File: config.mk
export PLATFORM = ihp-sg13g2
export DESIGN_NAME = sensor_pwr_seq
export DESIGN_NICKNAME = d
export VERILOG_FILES = /design/src/rtl/sensor_pwr_pkg.sv /design/src/rtl/sensor_pwr_seq.sv
export SDC_FILE = /design/constraint.sdc
export NUM_CORES = 1
export LEC_CHECK = 0
export BUFFER_PORTS_ARGS = -buffer_cell sg13g2_buf_2
export CAP_MARGIN = 10
export CELL_PAD_IN_SITES_DETAIL_PLACEMENT = 1
export CELL_PAD_IN_SITES_GLOBAL_PLACEMENT = 1
export CORE_MARGIN = 20
export CORE_UTILIZATION = 42
export DETAILED_ROUTE_END_ITERATION = 10
export PLACE_DENSITY_LB_ADDON = 0.2
export SKIP_LAST_GASP = 1
export SYNTH_ARGS = -nofsm -noshare
export SYNTH_HDL_FRONTEND = slang
export SYNTH_SLANG_ARGS = --single-unit
File: constraint.sdc
create_clock -name clk -period 1.6 [get_ports clk]
set_input_delay 0.16 -clock clk [delete_from_list [all_inputs] [get_ports clk]]
set_output_delay 0.16 -clock clk [all_outputs]
set_load 0.005 [all_outputs]
File: src/rtl/sensor_pwr_pkg.sv
// Shared constants and rail decode for the thermal-sensor power sequencer.
package sensor_pwr_pkg;

  localparam logic [1:0] IDLE      = 2'd0;
  localparam logic [1:0] RAMP_UP   = 2'd1;
  localparam logic [1:0] ON        = 2'd2;
  localparam logic [1:0] RAMP_DOWN = 2'd3;

  localparam logic [2:0] L_OFF   = 3'd0;
  localparam logic [2:0] L_IO    = 3'd1;
  localparam logic [2:0] L_CORE  = 3'd2;
  localparam logic [2:0] L_BOOST = 3'd3;
  localparam logic [2:0] L_BIAS  = 3'd4;
  localparam logic [2:0] L_RUN   = 3'd5;

  typedef struct packed {
    logic io;
    logic core;
    logic boost;
    logic bias;
    logic run;
  } rails_t;

  // Each rail stays on for every level at or above the step that enabled it.
  function automatic rails_t decode_level(input logic [2:0] lvl);
    rails_t r;
    r.io    = (lvl >= L_IO);
    r.core  = (lvl >= L_CORE);
    r.boost = (lvl >= L_BOOST);
    r.bias  = (lvl >= L_BIAS);
    r.run   = (lvl == L_RUN);
    return r;
  endfunction

endpackage

File: src/rtl/sensor_pwr_seq.sv
// Ordered power-up / reverse power-down of the sensor rails with programmable
// dwell times and a latched fault shutdown.
module sensor_pwr_seq
  import sensor_pwr_pkg::*;
#(
  parameter int DLY_UP = 100000,
  parameter int DLY_DN = 10000,
  parameter int CNT_W  = 24
) (
  input  logic       clk,
  input  logic       srst,
  input  logic       pwr_req,
  input  logic       bias_hv_req,
  input  logic       fault,
  input  logic       fault_clr,
  output logic       sensor_io_pwr_ena_n,
  output logic       sensor_core_pwr_ena,
  output logic       sensor_bias_boost_pwr_ena,
  output logic       sensor_bias_pwr_ena,
  output logic       sensor_bias_volt_sel,
  output logic       sensor_ena,
  output logic [2:0] level,
  output logic       pwr_good,
  output logic       busy,
  output logic       fault_flag
);

  localparam logic [CNT_W-1:0] RELOAD_UP = CNT_W'(DLY_UP - 1);
  localparam logic [CNT_W-1:0] RELOAD_DN = CNT_W'(DLY_DN - 1);
  localparam logic [CNT_W-1:0] CNT_ONE   = CNT_W'(1);

  logic [1:0]       state, nxt_state;
  logic [2:0]       nxt_level;
  logic [CNT_W-1:0] cnt, nxt_cnt;
  rails_t           nxt_rails;
  logic             stop;

  assign stop      = ~pwr_req | fault;
  assign nxt_rails = decode_level(nxt_level);

  // NOTE: every always_comb output gets a default first so no path infers a latch.
  always_comb begin
    nxt_state = state;
    nxt_level = level;
    nxt_cnt   = (cnt != '0) ? cnt - CNT_ONE : cnt;
    case (state)
      IDLE: begin
        if (pwr_req && !fault_flag && !fault) begin
          nxt_level = L_IO;
          nxt_cnt   = RELOAD_UP;
          nxt_state = RAMP_UP;
        end
      end
      RAMP_UP: begin
        if (stop) begin
          // The step just reached is withdrawn right away.
          nxt_level = level - 3'd1;
          nxt_cnt   = (level == L_IO) ? '0 : RELOAD_DN;
          nxt_state = (level == L_IO) ? IDLE : RAMP_DOWN;
        end else if (cnt == '0) begin
          nxt_level = level + 3'd1;
          nxt_cnt   = RELOAD_UP;
          if (level == L_BIAS) nxt_state = ON;
        end
      end
      ON: begin
        if (stop) begin
          nxt_level = L_BIAS;
          nxt_cnt   = RELOAD_DN;
          nxt_state = RAMP_DOWN;
        end
      end
      RAMP_DOWN: begin
        // pwr_req is deliberately ignored so a power-down always completes.
        if (cnt == '0) begin
          nxt_level = level - 3'd1;
          nxt_cnt   = (level == L_IO) ? '0 : RELOAD_DN;
          if (level == L_IO) nxt_state = IDLE;
        end
      end
      default: begin
        nxt_state = IDLE;
        nxt_level = L_OFF;
        nxt_cnt   = '0;
      end
    endcase
  end

  // NOTE: sequential state uses non-blocking assignments so all registers update together.
  always_ff @(posedge clk) begin
    if (srst) begin
      state                     <= IDLE;
      level                     <= L_OFF;
      cnt                       <= '0;
      fault_flag                <= 1'b0;
      sensor_io_pwr_ena_n       <= 1'b1;
      sensor_core_pwr_ena       <= 1'b0;
      sensor_bias_boost_pwr_ena <= 1'b0;
      sensor_bias_pwr_ena       <= 1'b0;
      sensor_bias_volt_sel      <= 1'b0;
      sensor_ena                <= 1'b0;
      pwr_good                  <= 1'b0;
      busy                      <= 1'b0;
    end else begin
      state                     <= nxt_state;
      level                     <= nxt_level;
      cnt                       <= nxt_cnt;
      fault_flag                <= fault | (fault_flag & ~fault_clr);
      sensor_io_pwr_ena_n       <= ~nxt_rails.io;
      sensor_core_pwr_ena       <= nxt_rails.core;
      sensor_bias_boost_pwr_ena <= nxt_rails.boost;
      sensor_bias_pwr_ena       <= nxt_rails.bias;
      sensor_ena                <= nxt_rails.run;
      pwr_good                  <= (nxt_state == ON);
      busy                      <= (nxt_state == RAMP_UP) || (nxt_state == RAMP_DOWN);
      // Bias voltage is only allowed to change while the bias rail is unloaded.
      if (level < L_BIAS) sensor_bias_volt_sel <= bias_hv_req;
    end
  end

endmodule

# Word-level counts from Yosys, hierarchy flattened

Index checks and enable logic that the tools add are counted.

Bitwise operators: 6
Magnitude comparators: 5
Multiplexer cells: 23
Reduce and logical (&&, ||, !) cells: 8
Add/subtract/negate cells: 3
Equality and inequality tests: 9

Operators with widths:

| cell                  | number |
|---|---|
| $mux 24               | 6 |
| $pmux 24 s4           | 1 |
| $logic_not 24->1      | 1 |
| $reduce_bool 24->1    | 1 |
| $sub 24x1->24 const B | 1 |
| $mux 2                | 8 |
| $mux 3                | 5 |
| $mux 14               | 1 |
| $pmux 3 s4            | 1 |
| $eq 2x2->1 const B    | 4 |
| $pmux 2 s4            | 1 |
| $eq 3x3->1 const B    | 2 |
| $ge 3x2->1 const B    | 2 |
| $eq 2x1->1 const B    | 2 |
| $add 3x1->3 const B   | 1 |
| $eq 3x1->1 const B    | 1 |
| $ge 3x1->1 const B    | 1 |
| $ge 3x3->1 const B    | 1 |
| $lt 3x3->1 const B    | 1 |
| $not 1->1             | 3 |
| $sub 3x1->3 const B   | 1 |
| $logic_and 1x1->1     | 2 |
| $logic_not 1->1       | 2 |
| $logic_not 2->1       | 1 |
| 3 further kinds       | 4 |

Register bits: 38
Output and inout bits: 12
Logic and storage cells: 66

# Longest topological paths before layout

Gate-level depths: netlist of run 1.

Depth in word-level cells: 7
Mapped depth: 9

# Least setup slack after synthesis of run 1

OpenSTA, ideal clock, no wires.

Kind: register to register
Start point: register cnt[0]
End point: register sensor_io_pwr_ena_n
Data required time: 1.481 ns
Data arrival time: 1.378 ns
Buffers on the path: 1
Period minus slack after synthesis: 1.497 ns
Stages on the path, launching flop included: 9
Library setup time: 0.119 ns
Path slack: 0.103 ns
Cell sequence: dfrbpq_1 > nor4_2 > nand4_1 > or2_1 > buf_2 > a221oi_1 > a221oi_1 > and2_1 > a21o_1

Word-level cells in the longest chain between the ends: 6
Elaborated cells between the ends (all ways): 7
Those cells by class: 1 x order compare; 4 x mux; 1 x bitwise; 1 x reduce/logical

RTL lines:

| element                  | RTL line                                   | source |
|---|---|---|
| start: declaration       | sensor_pwr_seq.sv:34                       | `logic [CNT_W-1:0] cnt, nxt_cnt;` |
| start signal: assignment | sensor_pwr_seq.sv:107                      | `cnt <= nxt_cnt;` |
| $logic_not 24->1 (*)     | sensor_pwr_seq.sv:60, sensor_pwr_seq.sv:75 |  |
| $mux 3                   | sensor_pwr_seq.sv:60                       | `end else if (cnt == '0) begin` |
| $mux 3                   | sensor_pwr_seq.sv:55                       | `if (stop) begin` |
| $pmux 3 s4 (*)           | sensor_pwr_seq.sv:46                       | `case (state)` |
| $ge 3x1->1 (*)           | sensor_pwr_pkg.sv:27                       | `r.io = (lvl >= L_IO);` |
| $not 1->1 (*)            | sensor_pwr_seq.sv:109                      | `sensor_io_pwr_ena_n <= ~nxt_rails.io;` |
| end signal: assignment   | sensor_pwr_seq.sv:109                      |  |
| end: declaration         | sensor_pwr_seq.sv:16                       | `output logic sensor_io_pwr_ena_n,` |

Mark *: on every way between the ends. The rest lies on a longest branch, timed or not.
A chain may end at the register's enable or synchronous reset.

# Final worst setup path of run 1

Start point: register cnt[1]
End point: register cnt[22]

Word-level cells in the longest chain between the ends: 5
Elaborated cells between the ends (all ways): 10
Those cells by class: 1 x add/sub; 7 x mux; 2 x reduce/logical

RTL lines:

| element                                             | RTL line             | source |
|---|---|---|
| $sub 24x1->24 or $reduce_bool 24->1 (tied branches) | sensor_pwr_seq.sv:45 | `nxt_cnt = (cnt != '0) ? cnt - CNT_ONE : cnt;` |
| $mux 24                                             | sensor_pwr_seq.sv:45 |  |
| $mux 24                                             | sensor_pwr_seq.sv:60 |  |
| $mux 24                                             | sensor_pwr_seq.sv:55 |  |
| $pmux 24 s4 (*)                                     | sensor_pwr_seq.sv:46 |  |

Marked as above.

==> run_results.csv, run 1 <==
group,metric,value,unit
die,die_y,133,µm
power,p_switching,0.886,mW
clock_tree,cts_tree,"done",
global_route,grt-ovfl-total,0,
die,ios,18,
die,std_cell_rows,23,
hold_path,hp-class,"primary input to register",
drt,dr_wl_metal3,3040,µm
setup_path,critPathArrivalTime,1.64,ns
die,tap_cells,0,
timing,finalHoldViolCount,0,
synth,synth_cells,236,
synth,synthTopCellsByArea,"dfrbpq_1 49%, nor2_1 6.6%, a21oi_1 6.3%, nand2b_1 4.3%, nor3_1 4.0%",
placed_design,portBuffers,17,
clock_tree,clockBufferDepth,2,
timing,worst_slack,0.0693,ns
clock_tree,cts_sinks,36,
finish,drive_gt1_frac,0.105,
run,max_cap_violations,0,
synth,synth_common_cells,"36 x dfrbpq_1, 33 x nor2_1, 25 x a21oi_1",
drt,via_per_inst,5.61,
die,die_area,17700,µm²
placed_design,dp_worst_setup_slack,0.0147,ns
power,clockPowerShare,0.136,
setup_path,slowest_delay,0.22,ns
setup_path,required,1.71,ns
clock_tree,h-tree-depth,3,
synth,syn-cell-area,3620,µm²
setup_path,worst-path-stages,9,
synth,synth_flop_cell,"dfrbpq_1",
finish,stdcell_count,324,
setup_path,crit_start,"cnt[1]",
global_route,grt_pass1_wl,11600,µm
global_route,antenna_found_initial,0,
synth,yosys.area.top_type,"dfrbpq_1",
drt,metal2_length,4180,µm
synth,ys_seq_area_frac,0.487,
power,power_per_cell_area,712,nW/µm²
drt,drt-wirelength-per-cell,22.6,µm
drt,ant_nets,0,
clock_tree,clock_latency,0.23,ns
timing,period_share,0.957,
die,start_util,0.450,
finish,area_delta_synth_final,20.4,%
synth,syn-mean-instance-area,15.4,µm²
clock_tree,cts_root_buf,"buf_4",
setup_path,r2r_cells,9,
clock_tree,cts.clk_slew.worst_paths,0.04,ns
power,p_int,2.22,mW
timing,period_minus_slack,1.53,ns
timing,slew_viol_final,0,
setup_path,setup.worst_path.end,"cnt[22]",
timing,drv_fanout,0,
power,p_total,3.11,mW
setup_path,worstPathCellList,"nor4_2 > buf_1 > buf_1 > nand2_1 > nor4_1 > nand2b_1 > nor2_1 > xnor2_1 > nor2_1",
timing,fmax,653,MHz
finish,num-nets-final,328,
setup_path,crit_type,"register to register",
drt,first_pass_iters,4,
global_route,globalRouteTotalUtil,0.0600,
drt,drt-initial-drc-count,101,
drt,routed_wl,7330,µm
synth,ys_seq_elements,36,
global_route,grt_max_degree,9,
drt,dr_total_vias,1819,
setup_path,slowest_stage,"dfrbpq_1",
finish,diodes,0,
setup_path,crit_family,"simple AND/OR/NAND/NOR gates",
synth,netlist.area_leader.share,0.487,
power,pwr-share-comb,0.333,
placed_design,dp_hpwl,5770,µm
timing,tightest_slew,0.297,ns
timing,relSlewSlack,0.881,
clock_tree,numCtsBuffers,9,
placed_design,post-place-cells,303,
run_status,status,"complete, no violations",
synth,yosys_warnings,1,
timing,setup_tns,0,ns
placed_design,dpl_cell_area,4140,µm²
setup_path,cp_num_buf_inv,2,
setup_path,startpoint_type,"register",
power,seq_power_share,0.531,
die,core_area,8050,µm²
global_route,grt_pass1_vias,1903,
timing,fin_worst_skew,0.00336,ns
synth,synth_cell_types,26,
power,ir_worst_vdd,0.00403,V
synth,yosysMostFrequentCell,"dfrbpq_1",
finish,design_area,4360,µm²
power,cellLeakagePower,213,nW
setup_path,worstReg2RegEnd,"cnt[22]",
setup_path,r2r-start,"cnt[1]",
timing,setup_violations,0,
drt,wl_metal4,104,µm
setup_path,ff2ff_setup_slack,0.07,ns
setup_path,path_max_fanout,5,
placed_design,gp_congestion,0.493,
drt,drc,0,
setup_path,endpoint_kind,"register",
power,p_sw_frac,0.285,
die,die_w,133,µm
[final cells by class]
| class | count | area (µm²) |
|---|---|---|
| fillers | 587 | 3690 |
| flip-flops and latches | 36 | 1760 |
| multi-input cells | 179 | 1720 |
| repair buffers | 52 | 423 |
| tie cells | 36 | 261 |
| clock buffers | 9 | 131 |
| inverters | 8 | 43.5 |
| clock inverters | 4 | 21.8 |
[worst reg2reg max path, delay by kind of cell (launching register included)]
family / cells / stage delay, ns
XOR/XNOR: 1 / 0.11
AND/OR/NAND/NOR: 6 / 0.84
buffers and inverters: 2 / 0.25
flip-flops: 1 / 0.22
[cells by family after synthesis]
group	synth area share
and+or+nand+nor	0.273
muxes	0.00501
other	0.00200
buffers and inverters	0.0366
AOI/OAI and AO/OA	0.132
xor gates and xnor gates	0.0641
DFF	0.487
[placed cells by master (no fill, tap or decap), drive strengths merged]
master  count
xor2        8
nor2b       9
nand2b     17
and3        1
nand2      16
nor2       34
nand4       2
buf        61
dfrbpq     36
a221oi      6
or2         4
mux2        1
o21ai      14
nor3       16
xnor2       8
a21o        3
nand3       2
and2        6
nor4        6
a21oi      25
or3         1
inv        12
tiehi      36
[registers in the layout, indices dropped and copies added (netlist names)]
| signal | flops |
|---|---|
| sensor_io_pwr_ena_n | 1 |
| sensor_ena | 1 |
| busy | 1 |
| state | 1 |
| cnt | 24 |
| fault_flag | 1 |
| level | 2 |
| sensor_bias_pwr_ena | 1 |
| sensor_core_pwr_ena | 1 |
| sensor_bias_volt_sel | 1 |
| pwr_good | 1 |
| sensor_bias_boost_pwr_ena | 1 |
[metrics by stage]
stage               utilization  hold WS (ns)
floorplan                     -         0.249
global placement          0.514         0.268
detailed placement        0.514         0.279
CTS                       0.533         0.101
global route              0.542        0.0947
finish                    0.542         0.104
[metal layers]
metal / GRT usage / part of all wire / up-vias
Metal4: 0 / 0.014 / 0
Metal2: 0.161 / 0.57 / 831
Metal1: - / - / 963
Metal5: 0 / 0 / -
Metal3: 0.0882 / 0.41 / 25
[worst min path at each step]
stage / start / endpoint / slack, ns / depth (start not counted)
finish: srst / fault_flag / 0.10 / 2
global route: srst / level[0] / 0.09 / 2
CTS: srst / fault_flag / 0.10 / 2
detailed placement: cnt[23] / cnt[23] / 0.28 / 2
global placement: cnt[23] / cnt[23] / 0.27 / 2
floorplan: cnt[23] / cnt[23] / 0.25 / 2
[power by group through the flow]
| stage | clock (mW) | sequential (mW) | combinational [mW] |
|---|---|---|---|
| 3_3_place_gp | 0 | 1.66 | 0.934 |
| 6_report | 0.422 | 1.65 | 1.03 |
| 3_5_place_dp | 0 | 1.67 | 0.960 |
| 2_1_floorplan | 0 | 1.63 | 0.693 |
| 4_1_cts | 0.433 | 1.65 | 0.968 |
| 5_1_grt | 0.466 | 1.67 | 1.15 |
[repair_timing]
item | 4_1_cts | 5_1_grt
endpoints found under the setup margin | 1 | 13
cloned | 0 | 0
hold buffers | 0 | 0
setup buffers | 0 | 8
resized for setup | 0 | 1
pin swaps | 1 | 11
(Power assumes the default switching activity.)
==> run 2: changes to the inputs <==
Settings changed: CTS_CLUSTER_DIAMETER set to 30, RECOVER_POWER set to 50.
==> run 2 against run 1 <==
  * Non-clock buffer count did not move
  * First-iteration DRC count fell by 31%
  * Setup slack improved by 0.00052 ns
  * Fmax barely moved
  * Register-to-register slack barely moved
  * Cell count did not move
  * Clock power barely moved
  * Count of clock-buffer cells in the layout did not move
  * Sequential cell count did not move
  * Total power fell by 0.33%
  * Largest cell class unchanged
==> run_results.csv, run 2 (synthesized netlist as in run 1, its figures left out) <==
group,metric,value,unit
global_route,grt-ovfl-total,0,
setup_path,slowest_delay,0.22,ns
drt,drc,0,
finish,final_cell_mix,"42 x buf_1, 36 x dfrbpq_1, 36 x tiehi",
finish,final_common_cell,"buf_1",
finish,area_delta_synth_final,19.8,%
die,core_area,8050,µm²
clock_tree,h-tree-depth,3,
global_route,grt_pass1_vias,1903,
power,power_per_cell_area,713,nW/µm²
clock_tree,clockBufferDepth,2,
global_route,globalRouteTotalUtil,0.0600,
power,seq_power_share,0.533,
drt,drt-initial-drc-count,70,
clock_tree,numCtsBuffers,9,
finish,diodes,0,
timing,setup_violations,0,
timing,finalHoldViolCount,0,
clock_tree,cts.clk_slew.worst_paths,0.04,ns
timing,period_minus_slack,1.53,ns
global_route,grt_pass1_wl,11600,µm
clock_tree,cts_root_buf,"buf_4",
run_status,status,"complete, no violations",
clock_tree,clock_latency,0.23,ns
power,p_int,2.21,mW
run,max_cap_violations,0,
timing,period_share,0.956,
setup_path,slowest_stage,"dfrbpq_1",
hold_path,hp-class,"primary input to register",
drt,wl_metal4,171,µm
drt,via_per_inst,5.60,
setup_path,endpoint_kind,"register",
die,std_cell_rows,23,
setup_path,crit_type,"register to register",
global_route,antenna_found_initial,0,
die,ios,18,
power,p_sw_frac,0.286,
finish,largest_reg_flops,24,
finish,multiInputGateArea,1720,µm²
clock_tree,cts_sinks,36,
timing,tightest_slew,0.309,ns
finish,reg_top3,"cnt x24, level x2",
setup_path,worstPathCellList,"nor4_2 > buf_1 > buf_1 > nand2_1 > nor4_1 > nand2b_1 > nor2_1 > xnor2_1 > nor2_1",
drt,routed_wl,7310,µm
drt,dr_total_vias,1814,
placed_design,gp_congestion,0.493,
finish,drive_gt1_frac,0.0679,
power,p_switching,0.885,mW
drt,drt-wirelength-per-cell,22.6,µm
die,start_util,0.450,
timing,drv_fanout,0,
die,tap_cells,0,
setup_path,path_max_fanout,5,
setup_path,critPathArrivalTime,1.64,ns
placed_design,dp_hpwl,5770,µm
clock_tree,cts_tree,"done",
drt,ant_nets,0,
timing,fin_worst_skew,0.00332,ns
drt,metal2_length,4070,µm
placed_design,portBuffers,17,
finish,seq_area,1760,µm²
finish,largest_register,"cnt",
finish,num-nets-final,328,
timing,hold_slack,0.103,ns
power,pwr-share-comb,0.331,
setup_path,required,1.71,ns
timing,fmax,654,MHz
power,ir_worst_vdd,0.00404,V
timing,slew_viol_final,0,
drt,dr_wl_metal3,3070,µm
power,cellLeakagePower,214,nW
drt,first_pass_iters,4,
die,die_w,133,µm
timing,relSlewSlack,0.877,
die,die_y,133,µm
global_route,grt_max_degree,9,
finish,n_fill_cell,588,
die,die_area,17700,µm²
power,clockPowerShare,0.136,
setup_path,startpoint_type,"register",
timing,setup_tns,0,ns
-- run 2: changes by cell type in the layout (fill, tap and decap cells not counted) --
cell and delta:
buf_1 +12, buf_2 -12
-- run 2: final timing paths --
check                           startpoint         end  slack [ns]  cells past startpoint
worst max-delay path                cnt[1]     cnt[22]        0.07                      9
worst min-delay path                  srst  fault_flag        0.10                      2
worst max register to register      cnt[1]     cnt[22]        0.07                      9
worst min register to register     cnt[23]     cnt[23]        0.29                      2
-- run 2: power by group through the flow --
| stage | sequential (mW) | combinational (mW) | clock, mW |
|---|---|---|---|
| CTS | 1.65 | 0.968 | 0.433 |
| finish | 1.65 | 1.02 | 0.422 |
| global route | 1.67 | 1.14 | 0.466 |
| global placement | 1.66 | 0.934 | 0 |
| detailed placement | 1.67 | 0.960 | 0 |
| floorplan | 1.63 | 0.693 | 0 |
-- run 2: worst max-delay path: cells and delay by family, from the launching register on --
kind                      cells  cell delay (ns)
and+or+nand+nor               6             0.84
buffers and inverters         2             0.25
xor gates and xnor gates      1             0.11
DFF                           1             0.22
-- run 2: layout make-up --
type / instances / area share
inverters: 8 / 0.0100
clock buffers: 9 / 0.0301
multi-input cells: 179 / 0.396
flip-flops and latches: 36 / 0.406
tie cells: 36 / 0.0602
clock inverters: 4 / 0.00501
repair buffers: 52 / 0.0924
-- run 2: metrics by stage --
stage | area [µm²] | utilization | power, mW | worst slack (ns) | std cells
4_1_cts | 4290 | 0.533 | 3.05 | 0.00521 | 316
6_report | 4340 | 0.539 | 3.10 | 0.0698 | 324
5_1_grt | 4340 | 0.539 | 3.27 | -0.0540 | 324
2_1_floorplan | 3880 | - | 2.32 | 0.103 | 271
3_3_place_gp | 4140 | 0.514 | 2.59 | 0.0524 | 303
3_5_place_dp | 4140 | 0.514 | 2.63 | 0.0147 | 303
-- run 2: what timing repair did --
item	in CTS	in global routing
resized for setup	0	1
pin swaps	1	11
endpoints found under the setup margin	1	13
hold buffers	0	0
setup buffers	0	8
-- run 2: per-layer routing --
layer / share of wire / GRT usage / vias to the layer above
Metal5: 0 / 0 / -
Metal4: 0.023 / 0 / 0
Metal3: 0.42 / 0.0882 / 38
Metal2: 0.56 / 0.161 / 813
Metal1: - / - / 963
==> run 3: changes to the inputs <==
Settings changed: REMOVE_ABC_BUFFERS set to 1.
==> run 3 against run 2 <==
  * Critical path depth increased by 2
  * Clock power increased by 4%
  * Clock skew increased by 0.0080 ns
  * Wire length decreased by 6.0%
  * Fmax decreased by 0.35%
  * Setup slack got worse by 0.0054 ns
  * Core utilization increased by 0.27 points
  * Die area unchanged
  * Sequential cell count unchanged
  * Via count decreased by 3.3%
  * Largest cell class unchanged
  * Global-route usage decreased by 0.59 points
==> run_results.csv, run 3 (synthesized netlist as in run 1, its figures left out) <==
group,metric,value,unit
power,p_int,2.21,mW
power,p_sw_frac,0.286,
drt,dr_total_vias,1754,
setup_path,worstPathCellList,"nor4_2 > nand4_1 > buf_2 > nor2_2 > buf_1 > buf_1 > buf_1 > a221oi_1 > buf_1 > nor2_1 > and2_1",
setup_path,ff2ff_setup_slack,0.06,ns
setup_path,path_max_fanout,5,
timing,setup_violations,0,
hold_path,min_from,"srst",
finish,n_fill_cell,576,
timing,drv_fanout,0,
die,tap_cells,0,
placed_design,portBuffers,17,
die,die_y,133,µm
timing,rsz0062_at_grt,"yes",
placed_design,dp_hpwl,5140,µm
drt,first_pass_iters,4,
power,seq_power_share,0.534,
drt,via_per_inst,5.46,
setup_path,startpoint_type,"register",
global_route,grt_max_degree,9,
timing,fin_worst_skew,0.0113,ns
power,ir_worst_vdd,0.00448,V
drt,wl_metal4,67,µm
hold_path,min_to,"level[1]",
power,power_per_cell_area,710,nW/µm²
drt,ant_nets,0,
finish,reg_top3,"cnt x24, level x2",
drt,routed_wl,6870,µm
finish,final_common_cell,"buf_1",
finish,largest_reg_flops,24,
placed_design,dpl_cell_area,4100,µm²
finish,largest_register,"cnt",
clock_tree,clockBufferDepth,2,
finish,diodes,0,
placed_design,gp_congestion,0.492,
power,clockPowerShare,0.141,
setup_path,r2r-start,"cnt[3]",
drt,metal2_length,3860,µm
setup_path,critPathArrivalTime,1.65,ns
drt,drt-initial-drc-count,112,
power,p_total,3.10,mW
die,die_w,133,µm
timing,fmax,651,MHz
power,pwr-share-comb,0.325,
timing,slew_viol_final,0,
drt,routed.top_layer,"Metal5",
setup_path,cp_num_buf_inv,5,
power,p_switching,0.888,mW
setup_path,slowest_stage,"dfrbpq_1",
global_route,grt_pass1_vias,1736,
timing,period_minus_slack,1.54,ns
clock_tree,cts_sinks,36,
setup_path,crit_family,"simple AND/OR/NAND/NOR gates",
hold_path,min_path_cells,2,
clock_tree,h-tree-depth,3,
setup_path,crit_type,"register to register",
setup_path,required,1.71,ns
timing,finalHoldViolCount,0,
setup_path,r2r_cells,11,
setup_path,endpoint_kind,"register",
clock_tree,cts_tree,"done",
timing,period_share,0.960,
finish,design_area,4360,µm²
timing,relSlewSlack,0.846,
die,die_area,17700,µm²
run_status,status,"complete, no violations",
setup_path,slowest_delay,0.20,ns
timing,setup_tns,0,ns
finish,drive_gt1_frac,0.0966,
drt,drc,0,
setup_path,cpMostUsedCell,"buf_1",
global_route,grt-ovfl-total,0,
run,max_cap_violations,0,
setup_path,worstReg2RegEnd,"sensor_ena",
clock_tree,cts_root_buf,"buf_4",
die,start_util,0.450,
global_route,antenna_found_initial,0,
finish,final_cell_mix,"39 x buf_1, 36 x tiehi, 33 x nor2_1",
hold_path,hp-class,"primary input to register",
global_route,grt_pass1_wl,10500,µm
finish,area_delta_synth_final,20.4,%
power,cellLeakagePower,214,nW
die,ios,18,
drt,dr_wl_metal3,2910,µm
die,core_area,8050,µm²
finish,num-nets-final,325,
clock_tree,numCtsBuffers,9,
clock_tree,clock_latency,0.23,ns
timing,tightest_slew,0.387,ns
die,std_cell_rows,23,
drt,drt-wirelength-per-cell,21.4,µm
global_route,globalRouteTotalUtil,0.0541,
clock_tree,cts.clk_slew.worst_paths,0.04,ns
==> run 3: worst max-delay path by stage <==
stage	startpoint	endpoint	cells after the start
2_1_floorplan	cnt[0]	sensor_io_pwr_ena_n	7
3_3_place_gp	cnt[17]	cnt[0]	7
3_5_place_dp	cnt[5]	sensor_io_pwr_ena_n	7
4_1_cts	cnt[12]	sensor_io_pwr_ena_n	8
5_1_grt	cnt[20]	sensor_ena	11
6_report	cnt[3]	sensor_ena	11
==> run 3: power by group through the flow <==
stage	registers (mW)	clock network (mW)	logic, mW
after floorplan	1.64	0	0.654
final	1.65	0.438	1.01
after CTS	1.64	0.456	0.944
after global placement	1.65	0	0.906
after detailed placement	1.66	0	0.924
after global routing	1.67	0.496	1.11
==> run 3: area by class of cell <==
cell class	instances	area [µm²]	share of cell area
flip-flops and latches	36	1770	0.406
tie cells	36	261	0.0599
inverters	8	43.5	0.00998
clock buffers	9	131	0.0299
clock inverters	4	21.8	0.00499
multi-input cells	179	1760	0.404
repair buffers	49	374	0.0857
==> run 3: layer usage <==
metal / vias to the layer above / GRT usage
Metal5: - / 0
Metal4: 2 / 0
Metal3: 16 / 0.0822
Metal2: 781 / 0.142
Metal1: 955 / -
==> run 3: through the flow <==
step                std cells  setup slack, ns  hold WS (ns)   util
floorplan                 259            0.116         0.213      -
global placement          297           0.0268         0.259  0.509
detailed placement        297          -0.0339         0.268  0.509
CTS                       313        -0.000830        0.0953  0.531
global route              321          -0.0393        0.0840  0.542
finish                    321           0.0644         0.105  0.542
==> run 3: what timing repair did <==
item,CTS,global route
hold buffers,0,0
setup buffers,3,8
pin swaps,4,9
gates resized for setup,0,12
endpoints found under the setup margin,9,16
